## config.mk

```make
export PLATFORM = asap7
export DESIGN_NAME = spi_xfer_sequencer_flat
export DESIGN_NICKNAME = d
export VERILOG_FILES = /design/src/rtl/spi_xfer_sequencer_if.sv /design/src/rtl/spi_xfer_sequencer.sv /design/src/flat_wrapper.sv
export SDC_FILE = /design/constraint.sdc
export NUM_CORES = 1
export LEC_CHECK = 0
export BUFFER_PORTS_ARGS = -buffer_cell BUFx2_ASAP7_75t_R
export CORE_ASPECT_RATIO = 1.1
export CORE_UTILIZATION = 55
export CORNER = BC
export DETAILED_ROUTE_END_ITERATION = 8
export PLACE_DENSITY = 0.77
export SETUP_SLACK_MARGIN = 10.0
export SLEW_MARGIN = 20
export SYNTH_ARGS = -nofsm -noshare
export SYNTH_HDL_FRONTEND = slang
export SYNTH_SLANG_ARGS = --single-unit
```

## constraint.sdc

```tcl
# times in ps, capacitances in fF
create_clock -name clk -period 416 [get_ports clk]
set_input_delay 20.8 -clock clk [delete_from_list [all_inputs] [get_ports clk]]
set_output_delay 20.8 -clock clk [all_outputs]
set_load 1 [all_outputs]
```

## src/rtl/spi_xfer_sequencer_if.sv

```systemverilog
// Core-side request/response bundle of the SPI transfer sequencer.
// master: the core issuing transfer requests; slave: the sequencer.
interface spi_xfer_sequencer_if #(
    parameter int DATA_WIDTH = 32,
    parameter int DIV_WIDTH  = 8
);
    logic                  start;
    logic [1:0]            data_len;
    logic                  bit_order;
    logic [DIV_WIDTH-1:0]  clk_div;
    logic [DATA_WIDTH-1:0] tx_data;
    logic [DATA_WIDTH-1:0] rx_data;
    logic                  busy;
    logic                  done;

    modport master (
        output start, data_len, bit_order, clk_div, tx_data,
        input  rx_data, busy, done
    );

    modport slave (
        input  start, data_len, bit_order, clk_div, tx_data,
        output rx_data, busy, done
    );
endinterface

```

## src/rtl/spi_xfer_sequencer.sv

```systemverilog
// SPI master transfer sequencer, mode 0 (CPOL=0, CPHA=0).
// Sends an 8/16/24-bit field of tx_data MSB- or LSB-first and assembles
// the MISO bits into a right-aligned receive word.
module spi_xfer_sequencer #(
    parameter int DATA_WIDTH = 32,
    parameter int DIV_WIDTH  = 8
) (
    input  logic                 clk,
    input  logic                 rst,
    spi_xfer_sequencer_if.slave  bus,
    output logic                 sclk,
    output logic                 mosi,
    input  logic                 miso,
    output logic                 cs_n
);
    // Index width into the data word; DATA_WIDTH >= 24 keeps this >= 5 bits,
    // so the bit count 24 also fits.
    localparam int IW = $clog2(DATA_WIDTH);

    localparam logic [2:0] S_IDLE  = 3'd0;
    localparam logic [2:0] S_LEAD  = 3'd1;
    localparam logic [2:0] S_HIGH  = 3'd2;
    localparam logic [2:0] S_LOW   = 3'd3;
    localparam logic [2:0] S_TRAIL = 3'd4;
    localparam logic [2:0] S_DONE  = 3'd5;

    localparam logic [DIV_WIDTH:0] HCNT_ONE = 1;

    logic [2:0]            state;
    // One bit wider than clk_div so an all-ones divider never wraps.
    logic [DIV_WIDTH:0]    hcnt;
    logic [DIV_WIDTH-1:0]  div_q;
    logic [IW-1:0]         nbits;
    logic [IW-1:0]         bit_cnt;
    logic                  order_q;
    logic [DATA_WIDTH-1:0] tx_q;
    logic [DATA_WIDTH-1:0] rx_sh;
    logic [DATA_WIDTH-1:0] rx_q;
    logic                  sclk_q;
    logic                  mosi_q;
    logic                  cs_n_q;
    logic                  busy_q;
    logic                  done_q;

    logic                  phase_end;
    logic                  last_bit;
    logic [IW-1:0]         cur_idx;
    logic [IW-1:0]         next_idx;
    logic [IW-1:0]         start_nbits;
    logic [IW-1:0]         first_idx;

    function automatic logic [IW-1:0] decode_len(input logic [1:0] code);
        case (code)
            2'b00:   return IW'(24);
            2'b01:   return IW'(16);
            2'b10:   return IW'(8);
            default: return '0;
        endcase
    endfunction

    // Position in the field of the k-th serial bit for the given order.
    function automatic logic [IW-1:0] field_idx(input logic          order,
                                                input logic [IW-1:0] n,
                                                input logic [IW-1:0] k);
        return order ? k : (n - IW'(1) - k);
    endfunction

    // Phase timing and bit-position decode shared by the sequencer.
    always_comb begin
        phase_end   = (hcnt == {1'b0, div_q});
        last_bit    = (bit_cnt == nbits - IW'(1));
        cur_idx     = field_idx(order_q, nbits, bit_cnt);
        next_idx    = field_idx(order_q, nbits, bit_cnt + IW'(1));
        start_nbits = decode_len(bus.data_len);
        first_idx   = field_idx(bus.bit_order, start_nbits, '0);
    end

    // Transfer sequencer: pin outputs are registered alongside the state so
    // sclk/cs_n/mosi never glitch on state decode.
    always_ff @(posedge clk) begin
        if (rst) begin
            state   <= S_IDLE;
            hcnt    <= '0;
            div_q   <= '0;
            nbits   <= '0;
            bit_cnt <= '0;
            order_q <= 1'b0;
            tx_q    <= '0;
            rx_sh   <= '0;
            rx_q    <= '0;
            sclk_q  <= 1'b0;
            mosi_q  <= 1'b0;
            cs_n_q  <= 1'b1;
            busy_q  <= 1'b0;
            done_q  <= 1'b0;
        end else begin
            done_q <= 1'b0;
            case (state)
                S_IDLE: begin
                    if (bus.start) begin
                        tx_q    <= bus.tx_data;
                        order_q <= bus.bit_order;
                        div_q   <= bus.clk_div;
                        nbits   <= start_nbits;
                        hcnt    <= '0;
                        bit_cnt <= '0;
                        rx_sh   <= '0;
                        if (start_nbits == '0) begin
                            // Zero-length request: complete without touching the pins.
                            state  <= S_DONE;
                            done_q <= 1'b1;
                            rx_q   <= '0;
                        end else begin
                            state  <= S_LEAD;
                            cs_n_q <= 1'b0;
                            busy_q <= 1'b1;
                            mosi_q <= bus.tx_data[first_idx];
                        end
                    end
                end

                S_LEAD, S_LOW: begin
                    if (phase_end) begin
                        // MISO is captured on the edge that raises sclk.
                        state          <= S_HIGH;
                        sclk_q         <= 1'b1;
                        rx_sh[cur_idx] <= miso;
                        hcnt           <= '0;
                    end else begin
                        hcnt <= hcnt + HCNT_ONE;
                    end
                end

                S_HIGH: begin
                    if (phase_end) begin
                        sclk_q <= 1'b0;
                        hcnt   <= '0;
                        if (last_bit) begin
                            state <= S_TRAIL;
                        end else begin
                            state   <= S_LOW;
                            bit_cnt <= bit_cnt + IW'(1);
                            mosi_q  <= tx_q[next_idx];
                        end
                    end else begin
                        hcnt <= hcnt + HCNT_ONE;
                    end
                end

                S_TRAIL: begin
                    if (phase_end) begin
                        state  <= S_DONE;
                        cs_n_q <= 1'b1;
                        busy_q <= 1'b0;
                        done_q <= 1'b1;
                        mosi_q <= 1'b0;
                        rx_q   <= rx_sh;
                        hcnt   <= '0;
                    end else begin
                        hcnt <= hcnt + HCNT_ONE;
                    end
                end

                S_DONE: begin
                    state <= S_IDLE;
                end

                default: begin
                    state  <= S_IDLE;
                    sclk_q <= 1'b0;
                    mosi_q <= 1'b0;
                    cs_n_q <= 1'b1;
                    busy_q <= 1'b0;
                end
            endcase
        end
    end

    assign sclk        = sclk_q;
    assign mosi        = mosi_q;
    assign cs_n        = cs_n_q;
    assign bus.rx_data = rx_q;
    assign bus.busy    = busy_q;
    assign bus.done    = done_q;
endmodule

```

## src/flat_wrapper.sv

```systemverilog
// flat-port wrapper written by rule: the top's interface ports become plain ports
module spi_xfer_sequencer_flat 
#(
    parameter int DATA_WIDTH = 32,
    parameter int DIV_WIDTH  = 8
)
  (clk, rst, sclk, mosi, miso, cs_n, bus_start, bus_data_len, bus_bit_order, bus_clk_div, bus_tx_data, bus_rx_data, bus_busy, bus_done);
  spi_xfer_sequencer_if #(.DATA_WIDTH(DATA_WIDTH), .DIV_WIDTH(DIV_WIDTH)) bus_i ();
  input  logic clk;
  input  logic rst;
  output logic sclk;
  output logic mosi;
  input  logic miso;
  output logic cs_n;
  input wire logic [$bits(bus_i.start)-1:0] bus_start;
  input wire logic [$bits(bus_i.data_len)-1:0] bus_data_len;
  input wire logic [$bits(bus_i.bit_order)-1:0] bus_bit_order;
  input wire logic [$bits(bus_i.clk_div)-1:0] bus_clk_div;
  input wire logic [$bits(bus_i.tx_data)-1:0] bus_tx_data;
  output wire logic [$bits(bus_i.rx_data)-1:0] bus_rx_data;
  output wire logic [$bits(bus_i.busy)-1:0] bus_busy;
  output wire logic [$bits(bus_i.done)-1:0] bus_done;
  assign bus_i.start = bus_start;
  assign bus_i.data_len = bus_data_len;
  assign bus_i.bit_order = bus_bit_order;
  assign bus_i.clk_div = bus_clk_div;
  assign bus_i.tx_data = bus_tx_data;
  assign bus_rx_data = bus_i.rx_data;
  assign bus_busy = bus_i.busy;
  assign bus_done = bus_i.done;
  spi_xfer_sequencer #(.DATA_WIDTH(DATA_WIDTH), .DIV_WIDTH(DIV_WIDTH)) u_core (.clk(clk), .rst(rst), .bus(bus_i), .sclk(sclk), .mosi(mosi), .miso(miso), .cs_n(cs_n));
endmodule
```

## asap7_excerpts/config.mk

```make
# Some lines of asap7/config.mk
# A value set with ?= is a default, which the design's own settings replace.
export DONT_USE_CELLS          = *x1p*_ASAP7* *xp*_ASAP7*
export DONT_USE_CELLS          += SDF* ICG*
export PLACE_DENSITY ?= 0.60
export MIN_ROUTING_LAYER       ?= M2
export MIN_CLK_ROUTING_LAYER   ?= M4
export MAX_ROUTING_LAYER       ?= M7
```

## asap7_excerpts/tech.lef

```lef
# Some lines of asap7/lef/asap7_tech_1x_201209.lef
LAYER M1
  TYPE ROUTING ;
  DIRECTION VERTICAL ;
  PITCH 0.036 ;
  WIDTH 0.018 ;
END M1
LAYER M2
  TYPE ROUTING ;
  DIRECTION HORIZONTAL ;
  WIDTH 0.018 ;
  PITCH 0.045 0.036 ;
END M2
LAYER M3
  TYPE ROUTING ;
  DIRECTION VERTICAL ;
  PITCH 0.036 ;
  WIDTH 0.018 ;
END M3
LAYER M4
  TYPE ROUTING ;
  DIRECTION HORIZONTAL ;
  PITCH 0.048 ;
  WIDTH 0.024 ;
END M4
LAYER M5
  TYPE ROUTING ;
  DIRECTION VERTICAL ;
  PITCH 0.048 ;
  WIDTH 0.024 ;
END M5
LAYER M6
  TYPE ROUTING ;
  DIRECTION HORIZONTAL ;
  PITCH 0.064 ;
  WIDTH 0.032 ;
END M6
LAYER M7
  TYPE ROUTING ;
  DIRECTION VERTICAL ;
  PITCH 0.064 ;
  WIDTH 0.032 ;
  TYPE ROUTING ;
  DIRECTION VERTICAL ;
END M7
# Some lines of asap7/lef/asap7sc7p5t_28_R_1x_220121a.lef
SITE asap7sc7p5t
  CLASS CORE ;
  SIZE 0.054 BY 0.270 ;
END asap7sc7p5t
```

## asap7_excerpts/setRC.tcl

```tcl
# Some lines of asap7/setRC.tcl
# Resistance in kohm and capacitance in fF, per um of wire. Final timing uses extracted values instead.
set_layer_rc -layer M2 -resistance 4.62311E-02 -capacitance 1.84542E-01
set_layer_rc -layer M3 -resistance 3.63251E-02 -capacitance 1.53955E-01
set_layer_rc -layer M4 -resistance 2.03083E-02 -capacitance 1.89434E-01
set_layer_rc -layer M5 -resistance 1.93005E-02 -capacitance 1.71593E-01
set_layer_rc -layer M6 -resistance 1.18619E-02 -capacitance 1.76146E-01
set_layer_rc -layer M7 -resistance 1.25311E-02 -capacitance 1.47030E-01
set_wire_rc -signal -resistance 3.23151E-02 -capacitance 1.73323E-01
set_wire_rc -clock -resistance 5.13971E-02 -capacitance 1.44549E-01
```

## asap7_excerpts/cells.lib

```liberty
/* Excerpt of the cell library that the flow read, with its values unchanged. It holds, for a
   selection of cell families, the type with the most instances after synthesis (run 1). It also
   covers part of the worst setup path after synthesis (run 1). Some of that path's arcs have their
   delay table, with only the index points near the path's slews and loads. Where several tables fit
   an arc's edges, the slowest sets its delay; tables that set no delay on this path are left out.
   Further tables are examples, with their first few index points only. Units and nominal
   conditions, the same in each file, are given once. Everything else is left out. */
/* asap7/lib/NLDM/asap7sc7p5t_AO_RVT_FF_nldm_211120.lib.gz */
library (asap7sc7p5t_AO_RVT_FF_nldm_211120) {
  delay_model : table_lookup;
  capacitive_load_unit (1,ff);
  leakage_power_unit : "1pW";
  time_unit : "1ps";
  voltage_unit : "1V";
  nom_temperature : 0;
  nom_voltage : 0.77;
  operating_conditions (PVT_0P77V_0C) {
    process : 1;
    temperature : 0;
    voltage : 0.77;
  }
  lu_table_template (delay_template_7x7_x1) {
    variable_1 : input_net_transition;
    variable_2 : total_output_net_capacitance;
  }
  cell (AO222x2_ASAP7_75t_R) {
    area : 0.17496;
    pin (Y) {
      direction : output;
      function : "(A1 * A2) + (B1 * B2) + (C1 * C2)";
      timing () {
        related_pin : "A1";
        timing_sense : positive_unate;
        timing_type : combinational;
        when : "(A2 * B1 * !B2 * C1 * !C2)";
        cell_fall (delay_template_7x7_x1) {
          index_1 ("20, 40, 80");
          index_2 ("1.44, 2.88");
          values ( \
            "32.8877, 35.9963", \
            "36.0422, 39.1406", \
            "41.1559, 44.3634" \
          );
        }
      }
    }
    pin (A1) {
      direction : input;
      capacitance : 0.612009;
      rise_capacitance : 0.604263;
      fall_capacitance : 0.612009;
    }
    pin (A2) {
      direction : input;
      capacitance : 0.577875;
      rise_capacitance : 0.577875;
      fall_capacitance : 0.577731;
    }
    pin (B1) {
      direction : input;
      capacitance : 0.608173;
      rise_capacitance : 0.601094;
      fall_capacitance : 0.608173;
    }
    pin (B2) {
      direction : input;
      capacitance : 0.561761;
      rise_capacitance : 0.561761;
      fall_capacitance : 0.56087;
    }
    pin (C1) {
      direction : input;
      capacitance : 0.652363;
      rise_capacitance : 0.652363;
      fall_capacitance : 0.652259;
    }
    pin (C2) {
      direction : input;
      capacitance : 0.609353;
      rise_capacitance : 0.609353;
      fall_capacitance : 0.602179;
    }
  }
}
/* asap7/lib/NLDM/asap7sc7p5t_INVBUF_RVT_FF_nldm_220122.lib.gz */
library (asap7sc7p5t_INVBUF_RVT_FF_nldm_211120) {
  cell (INVx1_ASAP7_75t_R) {
    area : 0.04374;
    leakage_power () {
      value : 32.6162;
    }
    pin (Y) {
      direction : output;
      function : "!A";
    }
    pin (A) {
      direction : input;
      capacitance : 0.683716;
      rise_capacitance : 0.683678;
      fall_capacitance : 0.683716;
    }
  }
}
/* asap7/lib/NLDM/asap7sc7p5t_OA_RVT_FF_nldm_211120.lib.gz */
library (asap7sc7p5t_OA_RVT_FF_nldm_211120) {
  lu_table_template (delay_template_7x7_x1) {
    variable_1 : input_net_transition;
    variable_2 : total_output_net_capacitance;
  }
  cell (OA211x2_ASAP7_75t_R) {
    area : 0.11664;
    leakage_power () {
      value : 109.87;
    }
    pin (Y) {
      direction : output;
      function : "(A1 * B * C) + (A2 * B * C)";
    }
    pin (A1) {
      direction : input;
      capacitance : 0.541166;
      rise_capacitance : 0.536639;
      fall_capacitance : 0.541166;
    }
    pin (A2) {
      direction : input;
      capacitance : 0.570419;
      rise_capacitance : 0.570067;
      fall_capacitance : 0.570419;
    }
    pin (B) {
      direction : input;
      capacitance : 0.437017;
      rise_capacitance : 0.437017;
      fall_capacitance : 0.430291;
    }
    pin (C) {
      direction : input;
      capacitance : 0.447261;
      rise_capacitance : 0.447261;
      fall_capacitance : 0.439142;
    }
  }
  cell (OA21x2_ASAP7_75t_R) {
    area : 0.10206;
    pin (Y) {
      direction : output;
      function : "(A1 * B) + (A2 * B)";
      timing () {
        related_pin : "A2";
        timing_sense : positive_unate;
        timing_type : combinational;
        cell_rise (delay_template_7x7_x1) {
          index_1 ("5, 10, 20");
          index_2 ("1.44, 2.88, 5.76");
          values ( \
            "15.2143, 17.7537, 22.1247", \
            "16.5926, 19.1316, 23.4977", \
            "19.3188, 21.8512, 26.2193" \
          );
        }
      }
    }
    pin (A1) {
      direction : input;
      capacitance : 0.618357;
      rise_capacitance : 0.61012;
      fall_capacitance : 0.618357;
    }
    pin (A2) {
      direction : input;
      capacitance : 0.64849;
      rise_capacitance : 0.64849;
      fall_capacitance : 0.648421;
    }
    pin (B) {
      direction : input;
      capacitance : 0.636321;
      rise_capacitance : 0.636321;
      fall_capacitance : 0.629252;
    }
  }
}
/* asap7/lib/NLDM/asap7sc7p5t_SIMPLE_RVT_FF_nldm_211120.lib.gz */
library (asap7sc7p5t_SIMPLE_RVT_FF_nldm_250407) {
  lu_table_template (delay_template_7x7) {
    variable_1 : input_net_transition;
    variable_2 : total_output_net_capacitance;
  }
  cell (AND5x1_ASAP7_75t_R) {
    area : 0.11664;
    pin (Y) {
      direction : output;
      function : "(A * B * C * D * E)";
      timing () {
        related_pin : "D";
        timing_sense : positive_unate;
        timing_type : combinational;
        cell_rise (delay_template_7x7) {
          index_1 ("10, 20, 40");
          index_2 ("5.76, 11.52");
          values ( \
            "43.6827, 59.6158", \
            "45.0067, 60.9195", \
            "47.126, 63.0928" \
          );
        }
      }
    }
    pin (A) {
      direction : input;
      capacitance : 0.565781;
      rise_capacitance : 0.563914;
      fall_capacitance : 0.565781;
    }
    pin (B) {
      direction : input;
      capacitance : 0.521039;
      rise_capacitance : 0.521039;
      fall_capacitance : 0.510908;
    }
    pin (C) {
      direction : input;
      capacitance : 0.519626;
      rise_capacitance : 0.519626;
      fall_capacitance : 0.508592;
    }
    pin (D) {
      direction : input;
      capacitance : 0.519304;
      rise_capacitance : 0.519304;
      fall_capacitance : 0.507665;
    }
    pin (E) {
      direction : input;
      capacitance : 0.560405;
      rise_capacitance : 0.560405;
      fall_capacitance : 0.547897;
    }
  }
  cell (NAND2x1_ASAP7_75t_R) {
    area : 0.08748;
    cell_leakage_power : 73.0228;
    leakage_power () {
      value : 73.0228;
    }
    pin (Y) {
      direction : output;
      function : "(!A) + (!B)";
      timing () {
        related_pin : "B";
        timing_sense : negative_unate;
        timing_type : combinational;
        cell_rise (delay_template_7x7) {
          index_1 ("5, 10");
          index_2 ("0.72, 1.44, 2.88");
          values ( \
            "6.22961, 8.31209, 12.2772", \
            "7.80387, 9.91639, 13.8902" \
          );
        }
      }
    }
    pin (A) {
      direction : input;
      capacitance : 1.07898;
      rise_capacitance : 1.07898;
      fall_capacitance : 1.04531;
    }
    pin (B) {
      direction : input;
      capacitance : 1.08055;
      rise_capacitance : 1.07894;
      fall_capacitance : 1.08055;
    }
  }
  cell (OR3x1_ASAP7_75t_R) {
    area : 0.08748;
    cell_leakage_power : 72.8067;
    leakage_power () {
      value : 72.8067;
    }
    pin (Y) {
      direction : output;
      function : "(A) + (B) + (C)";
    }
    pin (A) {
      direction : input;
      capacitance : 0.653695;
      rise_capacitance : 0.653695;
      fall_capacitance : 0.652467;
    }
    pin (B) {
      direction : input;
      capacitance : 0.613187;
      rise_capacitance : 0.60146;
      fall_capacitance : 0.613187;
    }
    pin (C) {
      direction : input;
      capacitance : 0.646268;
      rise_capacitance : 0.633163;
      fall_capacitance : 0.646268;
    }
  }
  cell (OR5x1_ASAP7_75t_R) {
    area : 0.11664;
    pin (Y) {
      direction : output;
      function : "(A) + (B) + (C) + (D) + (E)";
      timing () {
        related_pin : "E";
        timing_sense : positive_unate;
        timing_type : combinational;
        cell_fall (delay_template_7x7) {
          index_1 ("5, 10");
          index_2 ("0.72, 1.44");
          values ( \
            "31.5083, 34.6834", \
            "32.3439, 35.5111" \
          );
        }
      }
    }
    pin (A) {
      direction : input;
      capacitance : 0.56734;
      rise_capacitance : 0.56734;
      fall_capacitance : 0.565436;
    }
    pin (B) {
      direction : input;
      capacitance : 0.522478;
      rise_capacitance : 0.511084;
      fall_capacitance : 0.522478;
    }
    pin (C) {
      direction : input;
      capacitance : 0.520474;
      rise_capacitance : 0.508527;
      fall_capacitance : 0.520474;
    }
    pin (D) {
      direction : input;
      capacitance : 0.52088;
      rise_capacitance : 0.508005;
      fall_capacitance : 0.52088;
    }
    pin (E) {
      direction : input;
      capacitance : 0.561649;
      rise_capacitance : 0.547954;
      fall_capacitance : 0.561649;
    }
  }
}
/* asap7/lib/NLDM/asap7sc7p5t_SEQ_RVT_FF_nldm_220123.lib */
library (asap7sc7p5t_SEQ_RVT_FF_nldm_220123) {
  lu_table_template (delay_template_7x7) {
    variable_1 : input_net_transition;
    variable_2 : total_output_net_capacitance;
  }
  power_lut_template (passive_power_template_7x1) {
    variable_1 : input_transition_time;
  }
  cell (DFFHQNx1_ASAP7_75t_R) {
    area : 0.2916;
    leakage_power () {
      value : 150.698;
    }
    pin (QN) {
      direction : output;
      function : "IQN";
      timing () {
        related_pin : "CLK";
        timing_sense : non_unate;
        timing_type : rising_edge;
        cell_fall (delay_template_7x7) {
          index_1 ("5, 10, 20");
          index_2 ("2.88, 5.76");
          values ( \
            "41.5655, 50.4255", \
            "43.095, 51.954", \
            "45.8049, 54.6668" \
          );
        }
      }
    }
    pin (CLK) {
      direction : input;
      capacitance : 0.52201;
      rise_capacitance : 0.517449;
      fall_capacitance : 0.52201;
      internal_power () {
        when : "(!D * !QN)";
        fall_power (passive_power_template_7x1) {
          index_1 ("5, 10");
          values ( \
            "0.729938, 0.724046" \
          );
        }
      }
    }
    pin (D) {
      direction : input;
      capacitance : 0.62135;
      rise_capacitance : 0.62135;
      fall_capacitance : 0.619256;
    }
    ff (IQN,IQNN) {
      clocked_on : "CLK";
      next_state : "!D";
    }
  }
}
```

# [After elaboration in Yosys (flattened, before gate mapping)]
# Cells that the tools add are included.
[classes] n_addsub=6 n_lt_le_gt_ge=4 n_eq_ne=16 mux=50 bitwise_logic=3 reduce_logical=22
[ops] operator="two-way mux 32 bit" count=5
[ops] operator="one-hot mux 32 bit (2 select lines)" count=2
[ops] operator="bitwise mux 32 bit" count=1
[ops] operator="two-way mux 5 bit" count=6
[ops] operator="< comparator 5 x 6 -> 1 bit (second input constant)" count=3
[ops] operator="two-way mux 3 bit" count=6
[ops] operator="two-way mux 9 bit" count=2
[ops] operator="one-hot mux 9 bit (2 select lines)" count=1
[ops] operator="two-way mux 1 bit" count=16
[ops] operator="AND reduction 4 bit" count=4
[ops] operator="one-hot mux 5 bit (3 select lines)" count=1
[ops] operator="one-hot mux 3 bit (4 select lines)" count=1
[ops] operator="binary-select mux 1 bit (select 5 bit)" count=2
[ops] operator="one-hot mux 5 bit (2 select lines)" count=1
[ops] operator="subtractor 5 x 1 -> 5 bit (second input constant)" count=2
[ops] operator="subtractor 5 bit" count=2
[ops] operator="adder 9 x 1 -> 9 bit (second input constant)" count=1
[ops] operator="equality test 9 x 8 -> 1 bit" count=1
[ops] operator="one-hot mux 1 bit (3 select lines)" count=3
[ops] operator="!= test 2 x 1 -> 1 bit (second input constant)" count=4
[ops] operator="nonzero test 2 bit" count=4
[ops] operator="OR reduction 4 bit" count=2
[ops] operator="equality test 3 x 2 -> 1 bit (second input constant)" count=2
[ops] operator="equality test 3 bit (second input constant)" count=2
[ops] operator="other kinds (20)" count=27
[word_totals] reg_bits=132 input_bits=47 out_inout_bits=37 word_cells=115

# [Longest topological paths before layout]
# Gate-level depths: netlist (run 1).
[depth] ltp_word=10 depth_mapped=10 mapped_depth_nobuf=7

# [Worst setup path before layout (run 1)]
# OpenSTA, ideal clock, no wires.
[synth_timing] path_type="flip-flop to flip-flop" from="register u_core.hcnt[0]" to="register u_core.rx_sh[26]" arrival_ps=234.0 setup_slack_ps=167.0 stages_incl_launch_ff=9 synth_period_minus_slack_ps=249.0 cell_sequence="DFFHQNx1 AO222x2 OR5x1 BUFx6f OR5x1 BUFx6f NAND2x1 AND5x1 OA21x2"
[synth_between] elab_chain_len=3
[synth_rtl] item="start: declaration" line_no="spi_xfer_sequencer.sv:31" rtl="logic [DIV_WIDTH:0] hcnt;"
[synth_rtl] item="start signal: assignment" line_no="spi_xfer_sequencer.sv:130" rtl="hcnt <= hcnt + HCNT_ONE;"
[synth_rtl] item="start signal: assignment" line_no="spi_xfer_sequencer.sv:146" rtl="hcnt <= hcnt + HCNT_ONE;"
[synth_rtl] item="start signal: assignment" line_no="spi_xfer_sequencer.sv:160" rtl="hcnt <= hcnt + HCNT_ONE;"
[synth_rtl] item="equality test 9 x 8 -> 1 bit" line_no="spi_xfer_sequencer.sv:70" rtl="phase_end = (hcnt == {1'b0, div_q});"
[synth_rtl] item="!= test 2 x 1 -> 1 bit (no line)"
[synth_rtl] item="AND reduction 3 bit (no line)"
[synth_rtl] item="end signal: indexed assignment" line_no="spi_xfer_sequencer.sv:127" rtl="rx_sh[cur_idx] <= miso;"
[synth_rtl] item="end: declaration" line_no="spi_xfer_sequencer.sv:37" rtl="logic [DATA_WIDTH-1:0] rx_sh;"
# Every way passes these cells.
# A chain may end at the register's enable or synchronous reset.

# [Final worst setup path (run 1)]
[layout_timing] from="register u_core.hcnt[5]" to="register u_core.rx_sh[30]"
# The elaborated chain is that of the path after synthesis.

# [Use of the excerpt's cells after synthesis (run 1)]
[synth_cell_usage] cell_type="DFFHQNx1" count=129 area_um2=37.616
[synth_cell_usage] cell_type="OR3x1" count=105 area_um2=9.185
[synth_cell_usage] cell_type="INVx1" count=74 area_um2=3.237
[synth_cell_usage] cell_type="NAND2x1" count=62 area_um2=5.424
[synth_cell_usage] cell_type="OA211x2" count=59 area_um2=6.882
[synth_cell_usage] cell_type="OA21x2" count=22 area_um2=2.245
[synth_cell_usage] cell_type="AND5x1" count=4 area_um2=0.467
[synth_cell_usage] cell_type="OR5x1" count=4 area_um2=0.467
[synth_cell_usage] cell_type="AO222x2" count=1 area_um2=0.175
[synth_cell_usage] cell_type="other types (28)" count=351 area_um2=37.616
[synth_cell_usage] cell_type="total" count=811 area_um2=103.314

# [Cell delays on the worst setup path before layout (run 1)]
# OpenSTA, ideal clock, no wires.
[synth_path_start] path_type="flip-flop to flip-flop" launch_clk_at_ps=0.0
[synth_arcs] cell_type="DFFHQNx1" pins="CLK -> QN" edges="rise -> fall" in_slew_ps=0.0 fanout=6 load_fF=5.13 arc_delay_ps=46.9
[synth_arcs] cell_type="AO222x2" pins="A1 -> Y" edges="fall -> fall" in_slew_ps=35.2 fanout=1 load_fF=0.56 arc_delay_ps=33.4
[synth_arcs] cell_type="OR5x1" pins="E -> Y" edges="fall -> fall" in_slew_ps=9.0 fanout=1 load_fF=1.33 arc_delay_ps=34.9
[synth_arcs] cell_type="BUFx6f" pins="A -> Y" edges="fall -> fall" in_slew_ps=14.7 fanout=10 load_fF=6.28 arc_delay_ps=16.7
[synth_arcs] cell_type="OR5x1" pins="B -> Y" edges="fall -> fall" in_slew_ps=8.9 fanout=1 load_fF=1.33 arc_delay_ps=31.1
[synth_arcs] cell_type="BUFx6f" pins="A -> Y" edges="fall -> fall" in_slew_ps=14.7 fanout=6 load_fF=6.77 arc_delay_ps=16.9
[synth_arcs] cell_type="NAND2x1" pins="B -> Y" edges="fall -> rise" in_slew_ps=9.3 fanout=2 load_fF=1.04 arc_delay_ps=8.5
[synth_arcs] cell_type="AND5x1" pins="D -> Y" edges="rise -> rise" in_slew_ps=12.7 fanout=1 load_fF=0.65 arc_delay_ps=29.9
[synth_arcs] cell_type="OA21x2" pins="A2 -> Y" edges="rise -> rise" in_slew_ps=11.9 fanout=1 load_fF=0.62 arc_delay_ps=15.7
[synth_path_end] arrival_ps=234.0 required_time_ps=400.9 setup_slack_ps=167.0

==> results of run 1 <==
-- critical path: cells and delay by family, from the launching register on --
family / cells / cell delay, ps
AND/OR/NAND/NOR: 4 / 182
AO/OA/AOI/OAI: 2 / 54
flip-flops: 1 / 53
-- cell type report --
| cell class | count | area [um^2] | share of cell area |
|---|---|---|---|
| Timing Repair Buffer | 177 | 13.4 | 0.112 |
| Sequential cell | 129 | 37.6 | 0.314 |
| Multi-Input combinational cell | 537 | 56.2 | 0.470 |
| Clock inverter | 7 | 0.627 | 0.00524 |
| Clock buffer | 25 | 5.50 | 0.0459 |
| Inverter | 74 | 3.24 | 0.0271 |
| Tap cell | 104 | 3.03 | 0.0254 |
-- sequential cells by signal, indices dropped and copies added, names as in the netlist, 2 cells and up --
register	cells
u_core.state	3
u_core.tx_q	32
u_core.bit_cnt	5
u_core.bus.rx_data	32
u_core.hcnt	9
u_core.rx_sh	32
u_core.div_q	8
u_core.nbits	2
-- stage by stage --
step | cells | cell area (um^2) | hold WS, ps | util | power, mW
after global routing | 1053 | 120 | 0.0617 | 0.655 | 1.89
after detailed placement | 937 | 107 | 35.2 | 0.587 | 1.24
after global placement | 937 | 107 | 34.9 | 0.587 | 1.24
after CTS | 1043 | 119 | 0.599 | 0.650 | 1.84
after floorplan | 811 | 103 | 31.9 | - | 1.21
final | 1053 | 120 | 0.963 | 0.655 | 1.85
-- report_power, final --
| part | switching (mW) | internal (mW) | total [mW] |
|---|---|---|---|
| sequential | 0.0566 | 0.570 | 0.626 |
| combinational | 0.346 | 0.280 | 0.626 |
| clock | 0.211 | 0.383 | 0.594 |
-- layer usage --
metal,vias up,global-route usage,part of all wire
M1,3087,-,-
M2,4178,0.207,0.36
M3,373,0.224,0.53
M4,71,0.0335,0.083
M5,0,0.0284,0.028
M6,0,0,0
M7,-,0,0
-- cell usage in the layout (no fill, tap or decap), types with 4 or more instances in the layout --
cell,n
BUFx2,165
DFFHQNx1,129
OR3x1,105
INVx1,74
NAND2x1,62
OA211x2,59
NOR2x1,40
AOI21x1,35
OAI22x1,33
AO21x1,31
AND2x2,29
AND3x1,29
OA21x2,22
BUFx10,17
OAI21x1,13
XOR2x2,11
OR4x1,10
XNOR2x2,8
OR2x2,8
BUFx3,8
AND4x1,5
OR5x1,4
AND5x1,4
AO32x1,4
INVx3,4
-- logic make-up after synthesis --
kind of cell	share of synthesized area
AOI/OAI and AO/OA	0.250
xor gates and xnor gates	0.0295
buffers and inverters	0.0914
DFF	0.364
and+or+nand+nor	0.264
-- worst min path at each step --
stage | endpoint | cells past startpoint | start | slack (ps)
global placement | u_core.bus.rx_data[15]$_SDFFE_PP0P_ | 1 | u_core.rx_sh[15]$_SDFFE_PP0P_ | 35
global route | u_core.div_q[3]$_SDFFE_PP0P_ | 4 | bus_clk_div[3] | 0.06
detailed placement | u_core.bus.rx_data[15]$_SDFFE_PP0P_ | 1 | u_core.rx_sh[15]$_SDFFE_PP0P_ | 35
CTS | u_core.div_q[6]$_SDFFE_PP0P_ | 4 | bus_clk_div[6] | 0.6
floorplan | u_core.div_q[2]$_SDFFE_PP0P_ | 1 | bus_clk_div[2] | 32
finish | u_core.tx_q[24]$_SDFFE_PP0P_ | 4 | bus_tx_data[24] | 1
-- timing repair --
action,in CTS,in global routing
resized for setup,0,0
setup buffers,0,0
hold buffers,74,8
endpoints found under the hold margin,50,8
==> results.md, run 1 <==
* Outcome: finished clean
* Avg Inst Size Synth at 0.127 um^2
* Slowest stage delay, CP at 74 ps
* Row cnt at 52
* Setup tns final at 0 ps
* TritonCTS Sinks at 129
* Die ar. at 247 um^2
* Startpoint types: register
* DRC at 0
* Latest clock arrival within the worst-skew pair at 63 ps
* Asr flop ratio synth at 0
* Top-count cell post-synth: DFFHQNx1
* Final min period at 304 ps
* Skew final at 4.32 ps
* FF-to-FF Start: u_core.hcnt[5]$_SDFFE_PP0P_
* Setup violations, final at 0
* Pleak at 73.8 nW
* Syn Nets at 858
* Slew HR at 0.632
* CP endpoint kind: register
* Largest net degree at the start of global routing at 59
* Synth cell count leaders: 129 x DFFHQNx1, 105 x OR3x1, 74 x INVx1
* Cell depth of the worst flop-to-flop path at 6
* TritonCTS Buffers at 17
* Fraction of layout cells with a size suffix above 1 at 0.374
* Root buf cell: BUFx4
* Wl on M2 at 738 um
* Ys Warns at 1
* R2R setup slack at 112 ps
* PD cells at 15400 nW/um^2
* Drt initial violations at 211
* Total Wirelength at 2.07 mm
* Final period util at 0.731
* Slew Viols, Final at 0
* Area growth, synth to finish at 15.8%
* Slowest CP cell: OR5x1
* GRT Util Overall at 0.102
* Vias per std cell at 7.32
* Critical Path Fanout Max at 15
* WL M3 at 1.10 mm
* Die Span Y at 16.4 um
* Cell Chain, Critical Path: AO222x2 > OR5x1 > OR5x1 > NAND2x1 > AND5x1 > OA21x2
* Grt ovf at 0
* Post-DP HPWL at 1.43 mm
* Worst path arrival time at 357 ps
* N_diodes at 0
* Ports at 84
* Cell mode on critical path: OR5x1
* Synth top area cells: DFFHQNx1 36%, OR3x1 8.9%, OA211x2 6.7%, NAND2x1 5.2%, OAI22x1 4.7%
* Number of global-route vias before repair at 7145
* Area share of the leading cell type in the synthesized netlist at 0.364
* Max Cap Viol at 0
* Fmax at 3290 MHz
* Port-buffer cells at 83
* #FFs+latches synth at 129
* Post-synthesis cell count at 811
* Routed Antenna Nets at 0
* GP Congestion at 0.595
* Post-layout nets at 983
* Top FF cell, synth: DFFHQNx1
* Number of distinct library cells after synthesis at 37
* CTS H-tree lvls at 4
* RSZ-0062 raised after global routing: false
* Clock Path Buffers at 2
* DIE WIDTH at 15.1 um
* Critical Path Sink: u_core.rx_sh[30]$_SDFFE_PP0P_
* Via count at 7709
* Hold Crit Class: input port to register
* Core area at 183 um^2
* Critical path type: register to register
* Clock transition at path regs at 15 ps
* Setup WS pre-CTS at 112 ps
* Final setup margin at 112 ps
* Reg2reg end: u_core.rx_sh[30]$_SDFFE_PP0P_
* Leading area contributor after synthesis: DFFHQNx1
* Fillers at 891
* Crit. Startpoint: u_core.hcnt[5]$_SDFFE_PP0P_
* Slew @ Worst Pin at 118 ps
* Post-Syn Area at 103 um^2
* First-pass GRT wire length at 3.31 mm
* WL M4 at 172 um
* CTS tree: done
* Drt pass-1 iters at 4
* Initial Util at 0.565
* Worst vdd ir at 0.00421 V
* Sequential share of the synthesized area at 0.364
* CP required at 469 ps
* WL/cell at 1.97 um
* Fin. Hold Viols at 0
(Power assumes the default switching activity.)
==> run 2, diff against run 1 <==
- clock period: 416 -> 290 ps (I/O delays scaled with it)
==> run 2 against run 1 <==
Sequential cell count unchanged. Worst setup slack got worse by 98 ps. Worst hold slack better by 0.47 ps. Clock skew decreased by 0.15 ps. Clock power up 47%. Critical path depth increased by 1. Die area stayed put. Maximum frequency rose by 10%. Count of clock-buffer cells in the layout grew 1. Highest routed layer unchanged.
==> results.md, run 2 (synthesis gave the netlist of run 1 again) <==
* HP Start: rst
* Root buf cell: BUFx4
* DRC at 0
* Setup tns final at 0 ps
* Sequential power share at 0.324
* Post-layout util at 0.680
* Layout Cells excl Fill at 1106
* Slowest stage delay, CP at 53 ps
* M2 usage at 0.218
* First-pass GRT wire length at 3.57 mm
* FF/Latch Area at 37.6 um^2
* Number of global-route vias before repair at 7752
* CTS H-tree lvls at 4
* Fmax at 3620 MHz
* Vias per std cell at 7.33
* CTS tree: done
* Setup violations, final at 0
* GP Congestion at 0.599
* TritonCTS Sinks at 129
* Startpoint types: register
* Clock Path Buffers at 2
* PD cells at 22200 nW/um^2
* Clk pwr share at 0.316
* RSZ-0062 raised after global routing: false
* Die Span Y at 16.4 um
* Fillers at 840
* Final min period at 276 ps
* Logic pwr share at 0.360
* Clock transition at path regs at 13 ps
* Critical path type: register to register
* Die ar. at 247 um^2
* CP endpoint kind: register
* Sw Ratio at 0.331
* Largest net degree at the start of global routing at 44
* Post-route cell area at 124 um^2
* Area growth, synth to finish at 20.3%
* DIE WIDTH at 15.1 um
* Slowest CP cell: OR5x1
* Global Route M3 Usage at 0.254
* Slew Viols, Final at 0
* GRT Util Overall at 0.110
* Most common cell after layout, fill and taps aside: BUFx2
* TritonCTS Buffers at 17
* WL/cell at 2.01 um
* P_sw at 0.912 mW
* Multi-input gate area at 56.2 um^2
* Hold Crit Class: input port to register
* Final setup margin at 14.1 ps
* Post-layout nets at 1036
* Total Wirelength at 2.22 mm
* Commonest cells after routing, fill and taps aside: 198 x BUFx2, 129 x DFFHQNx1, 105 x OR3x1
* Power Total at 2.76 mW
* Port-buffer cells at 83
* Grt ovf at 0
* Delay-heaviest family, CP: simple AND/OR/NAND/NOR gates
* CP required at 337 ps
* Latest clock arrival within the worst-skew pair at 63 ps
* Fin. Hold Viols at 0
* Cell-internal power at 1.85 mW
* Slew @ Worst Pin at 123 ps
* Worst Hold Slack at 1.43 ps
* Ports at 84
* Core area at 183 um^2
* Fraction of layout cells with a size suffix above 1 at 0.407
* Worst vdd ir at 0.00889 V
* Crit. Startpoint: u_core.hcnt[4]$_SDFFE_PP0P_
* Post-DP HPWL at 1.50 mm
* Initial Util at 0.565
* Worst path arrival time at 323 ps
* Pleak at 78.6 nW
* GR Layer Usage M4 at 0.0295
* FF-to-FF Start: u_core.hcnt[4]$_SDFFE_PP0P_
* Row cnt at 52
* Max Cap Viol at 0
* Cell Chain, Critical Path: XOR2x2 > AO21x1 > OR5x1 > OR3x2 > OR3x1 > BUFx6f > OAI22x1
* Critical Path Fanout Max at 32
* Dpl cells at 959
* Routed Antenna Nets at 0
* Critical path buffers and inverters at 1
* Final period util at 0.951
* Skew final at 4.17 ps
* GR peak layer: M3
* Via count at 8110
* Placed Instance Area at 109 um^2
* Drt pass-1 iters at 4
* N_diodes at 0
* Setup WS pre-CTS at 25.6 ps
* Drt initial violations at 215
* Outcome: finished clean
* Slew HR at 0.614
==> run 2: cell types whose count changed in the layout (fill, tap and decap cells not counted), sizes merged <==
cell and delta:
BUF +54, INV -2, CKINVDC +1
==> run 2: final cells by class <==
cell class / count / share of cell area
well taps: 104 / 0.0244
multi-input cells: 537 / 0.453
inverters: 74 / 0.0260
flip-flops and latches: 129 / 0.303
clock buffers: 26 / 0.0461
clock inverters: 6 / 0.00610
repair buffers: 230 / 0.142
==> run 2: timing repair <==
action                     CTS  global route
setup endpoints to repair    0             0
hold buffers               113             2
gates resized for setup      0             0
setup buffers                0             0
hold endpoints to repair    49             2
==> run 2: final timing paths <==
| path | endpoint | slack, ps | depth (start not counted) |
|---|---|---|---|
| hold reg to reg | u_core.bus.rx_data[23]$_SDFFE_PP0P_ | 33 | 1 |
| setup reg to reg | u_core.bus.rx_data[24]$_SDFFE_PP0P_ | 14 | 7 |
| hold / removal | u_core.bus.busy$_SDFFE_PP0P_ | 1 | 3 |
| setup / recovery | u_core.bus.rx_data[24]$_SDFFE_PP0P_ | 14 | 7 |
==> run 2: worst reg2reg max path: cells and delay by family, from the launching register on <==
| family | cells | stage delay (ps) |
|---|---|---|
| AO/OA/AOI/OAI | 2 | 56 |
| XOR/XNOR | 1 | 26 |
| buffers and inverters | 1 | 20 |
| AND/OR/NAND/NOR | 3 | 112 |
| flip-flops | 1 | 48 |
==> run 2: layer usage <==
layer	vias up	wire length, um
M7	-	0
M6	0	0
M5	0	56
M4	74	198
M3	511	1220
M2	4332	738
M1	3193	-
==> run 2: power by group through the flow <==
stage	sequential [mW]	clock (mW)	combinational, mW
5_1_grt	0.896	0.895	1.03
2_1_floorplan	0.892	0	0.845
3_3_place_gp	0.912	0	0.892
6_report	0.893	0.872	0.994
3_5_place_dp	0.912	0	0.902
4_1_cts	0.892	0.874	0.975
==> run 3, diff against run 2 <==
--- a/config.mk
+++ b/config.mk
@@ -7,9 +7,9 @@
 export LEC_CHECK = 0
 export BUFFER_PORTS_ARGS = -buffer_cell BUFx2_ASAP7_75t_R
-export CORE_ASPECT_RATIO = 1.1
+export CORE_ASPECT_RATIO = 1.2
 export CORE_UTILIZATION = 55
 export CORNER = BC
 export DETAILED_ROUTE_END_ITERATION = 8
-export PLACE_DENSITY = 0.77
+export PLACE_DENSITY = 0.79
 export SETUP_SLACK_MARGIN = 10.0
 export SLEW_MARGIN = 20
==> constraint.sdc (replaced) <==
# times in ps, capacitances in fF
create_clock -name clk -period 290 [get_ports clk]
set_input_delay 14.5 -clock clk [delete_from_list [all_inputs] [get_ports clk]]
set_output_delay 14.5 -clock clk [all_outputs]
set_load 0.5 [all_outputs]
==> run 3 against run 2 <==
First-iteration DRC count shrank 7.0%. Count of clock-buffer cells in the layout grew 3. Via count shrank 1.9%. Critical path depth is the same. Power grew 0.69%. Clock power grew 2%.
==> results.md, run 3 (synthesis gave the netlist of run 1 again) <==
* Root buf cell: BUFx4
* PD cells at 22300 nW/um^2
* N_diodes at 0
* Final min period at 281 ps
* Hold Crit Class: input port to register
* Slew @ Worst Pin at 140 ps
* Latest clock arrival within the worst-skew pair at 62 ps
* Startpoint types: register
* GP Congestion at 0.579
* Fraction of layout cells with a size suffix above 1 at 0.408
* Outcome: finished clean
* Drt initial violations at 200
* Wl on M2 at 767 um
* Setup violations, final at 0
* Pleak at 79.0 nW
* CP endpoint kind: register
* Core area at 185 um^2
* Largest net degree at the start of global routing at 43
* CP required at 337 ps
* Die ar. at 247 um^2
* Row cnt at 55
* WL M4 at 157 um
* Layout Cells excl Fill at 1114
* Post-layout nets at 1039
* WL M3 at 1.17 mm
* Final period util at 0.970
* RSZ-0062 raised after global routing: false
* DRC at 0
* Die Span Y at 17.0 um
* Via count at 7956
* WL/cell at 1.92 um
* Critical path type: register to register
* Power Total at 2.78 mW
* Slew Viols, Final at 0
* Port-buffer cells at 83
* Post-route cell area at 125 um^2
* Worst path arrival time at 328 ps
* Routed Antenna Nets at 0
* Drt pass-1 iters at 4
* Slew HR at 0.562
* First-pass GRT wire length at 3.49 mm
* Area growth, synth to finish at 20.7%
* TritonCTS Sinks at 129
* Dpl cells at 964
* Critical Path Fanout Max at 32
* Post-layout util at 0.673
* TritonCTS Buffers at 17
* GRT Util Overall at 0.108
* Setup WS pre-CTS at 27.9 ps
* Initial Util at 0.558
* DIE WIDTH at 14.5 um
* Worst Hold Slack at 2.18 ps
* Number of global-route vias before repair at 7507
* Total Wirelength at 2.14 mm
* Fin. Hold Viols at 0
* Fmax at 3560 MHz
* Final setup margin at 8.79 ps
* Post-CTS Resized at 0
* CTS H-tree lvls at 4
* Commonest cells after routing, fill and taps aside: 203 x BUFx2, 129 x DFFHQNx1, 105 x OR3x1
* Clock transition at path regs at 11 ps
* Setup tns final at 0 ps
* Clock Path Buffers at 2
* Worst vdd ir at 0.00716 V
* Grt ovf at 0
* Post-DP HPWL at 1.43 mm
* Ports at 84
* Max Cap Viol at 0
* Vias per std cell at 7.14
* Most common cell after layout, fill and taps aside: BUFx2
* Placed Instance Area at 110 um^2
* Skew final at 3.94 ps
* CTS tree: done
-- run 3: final cells by class --
| class | instances | area (um^2) |
|---|---|---|
| inverter | 74 | 3.24 |
| timing repair buffer | 233 | 18.0 |
| multi-input combinational | 537 | 56.2 |
| sequential | 129 | 37.6 |
| clock buffer | 29 | 6.24 |
| clock inverter | 2 | 0.175 |
| fill | 926 | 60.5 |
| tap | 110 | 3.21 |
-- run 3: final timing paths --
| check | from | end | slack (ps) | depth (start not counted) |
|---|---|---|---|---|
| max | u_core.hcnt[4]$_SDFFE_PP0P_ | u_core.bus.rx_data[26]$_SDFFE_PP0P_ | 9 | 7 |
| min reg2reg | u_core.rx_sh[11]$_SDFFE_PP0P_ | u_core.bus.rx_data[11]$_SDFFE_PP0P_ | 33 | 1 |
| min | bus_data_len[1] | u_core.nbits[4]$_SDFFE_PP0P_ | 2 | 4 |
| max reg2reg | u_core.hcnt[4]$_SDFFE_PP0P_ | u_core.bus.rx_data[26]$_SDFFE_PP0P_ | 9 | 7 |
-- run 3: layer usage --
layer,track usage,part of all wire
M7,0,0
M6,0,0
M5,0.0280,0.022
M4,0.0298,0.073
M3,0.242,0.55
M2,0.222,0.36
-- run 3: critical path, stage by stage (launching register included) --
cell	delay, ps
DFFHQNx1	47
XOR2x2	25
AO21x1	15
OR5x1	53
OR3x2	34
OR3x1	24
BUFx6f	20
OAI22x1	21
-- run 3: power by group --
| group | switching, mW | internal, mW | total, mW | leakage (nW) |
|---|---|---|---|---|
| sequential | 0.0733 | 0.818 | 0.891 | 21.1 |
| clock | 0.282 | 0.604 | 0.886 | 6.10 |
| combinational | 0.531 | 0.469 | 1.00 | 51.8 |
-- run 3: repair_timing --
| item | in CTS | in global routing |
|---|---|---|
| hold buffers | 116 | 3 |
| setup buffers | 0 | 0 |
| hold endpoints to repair | 47 | 3 |
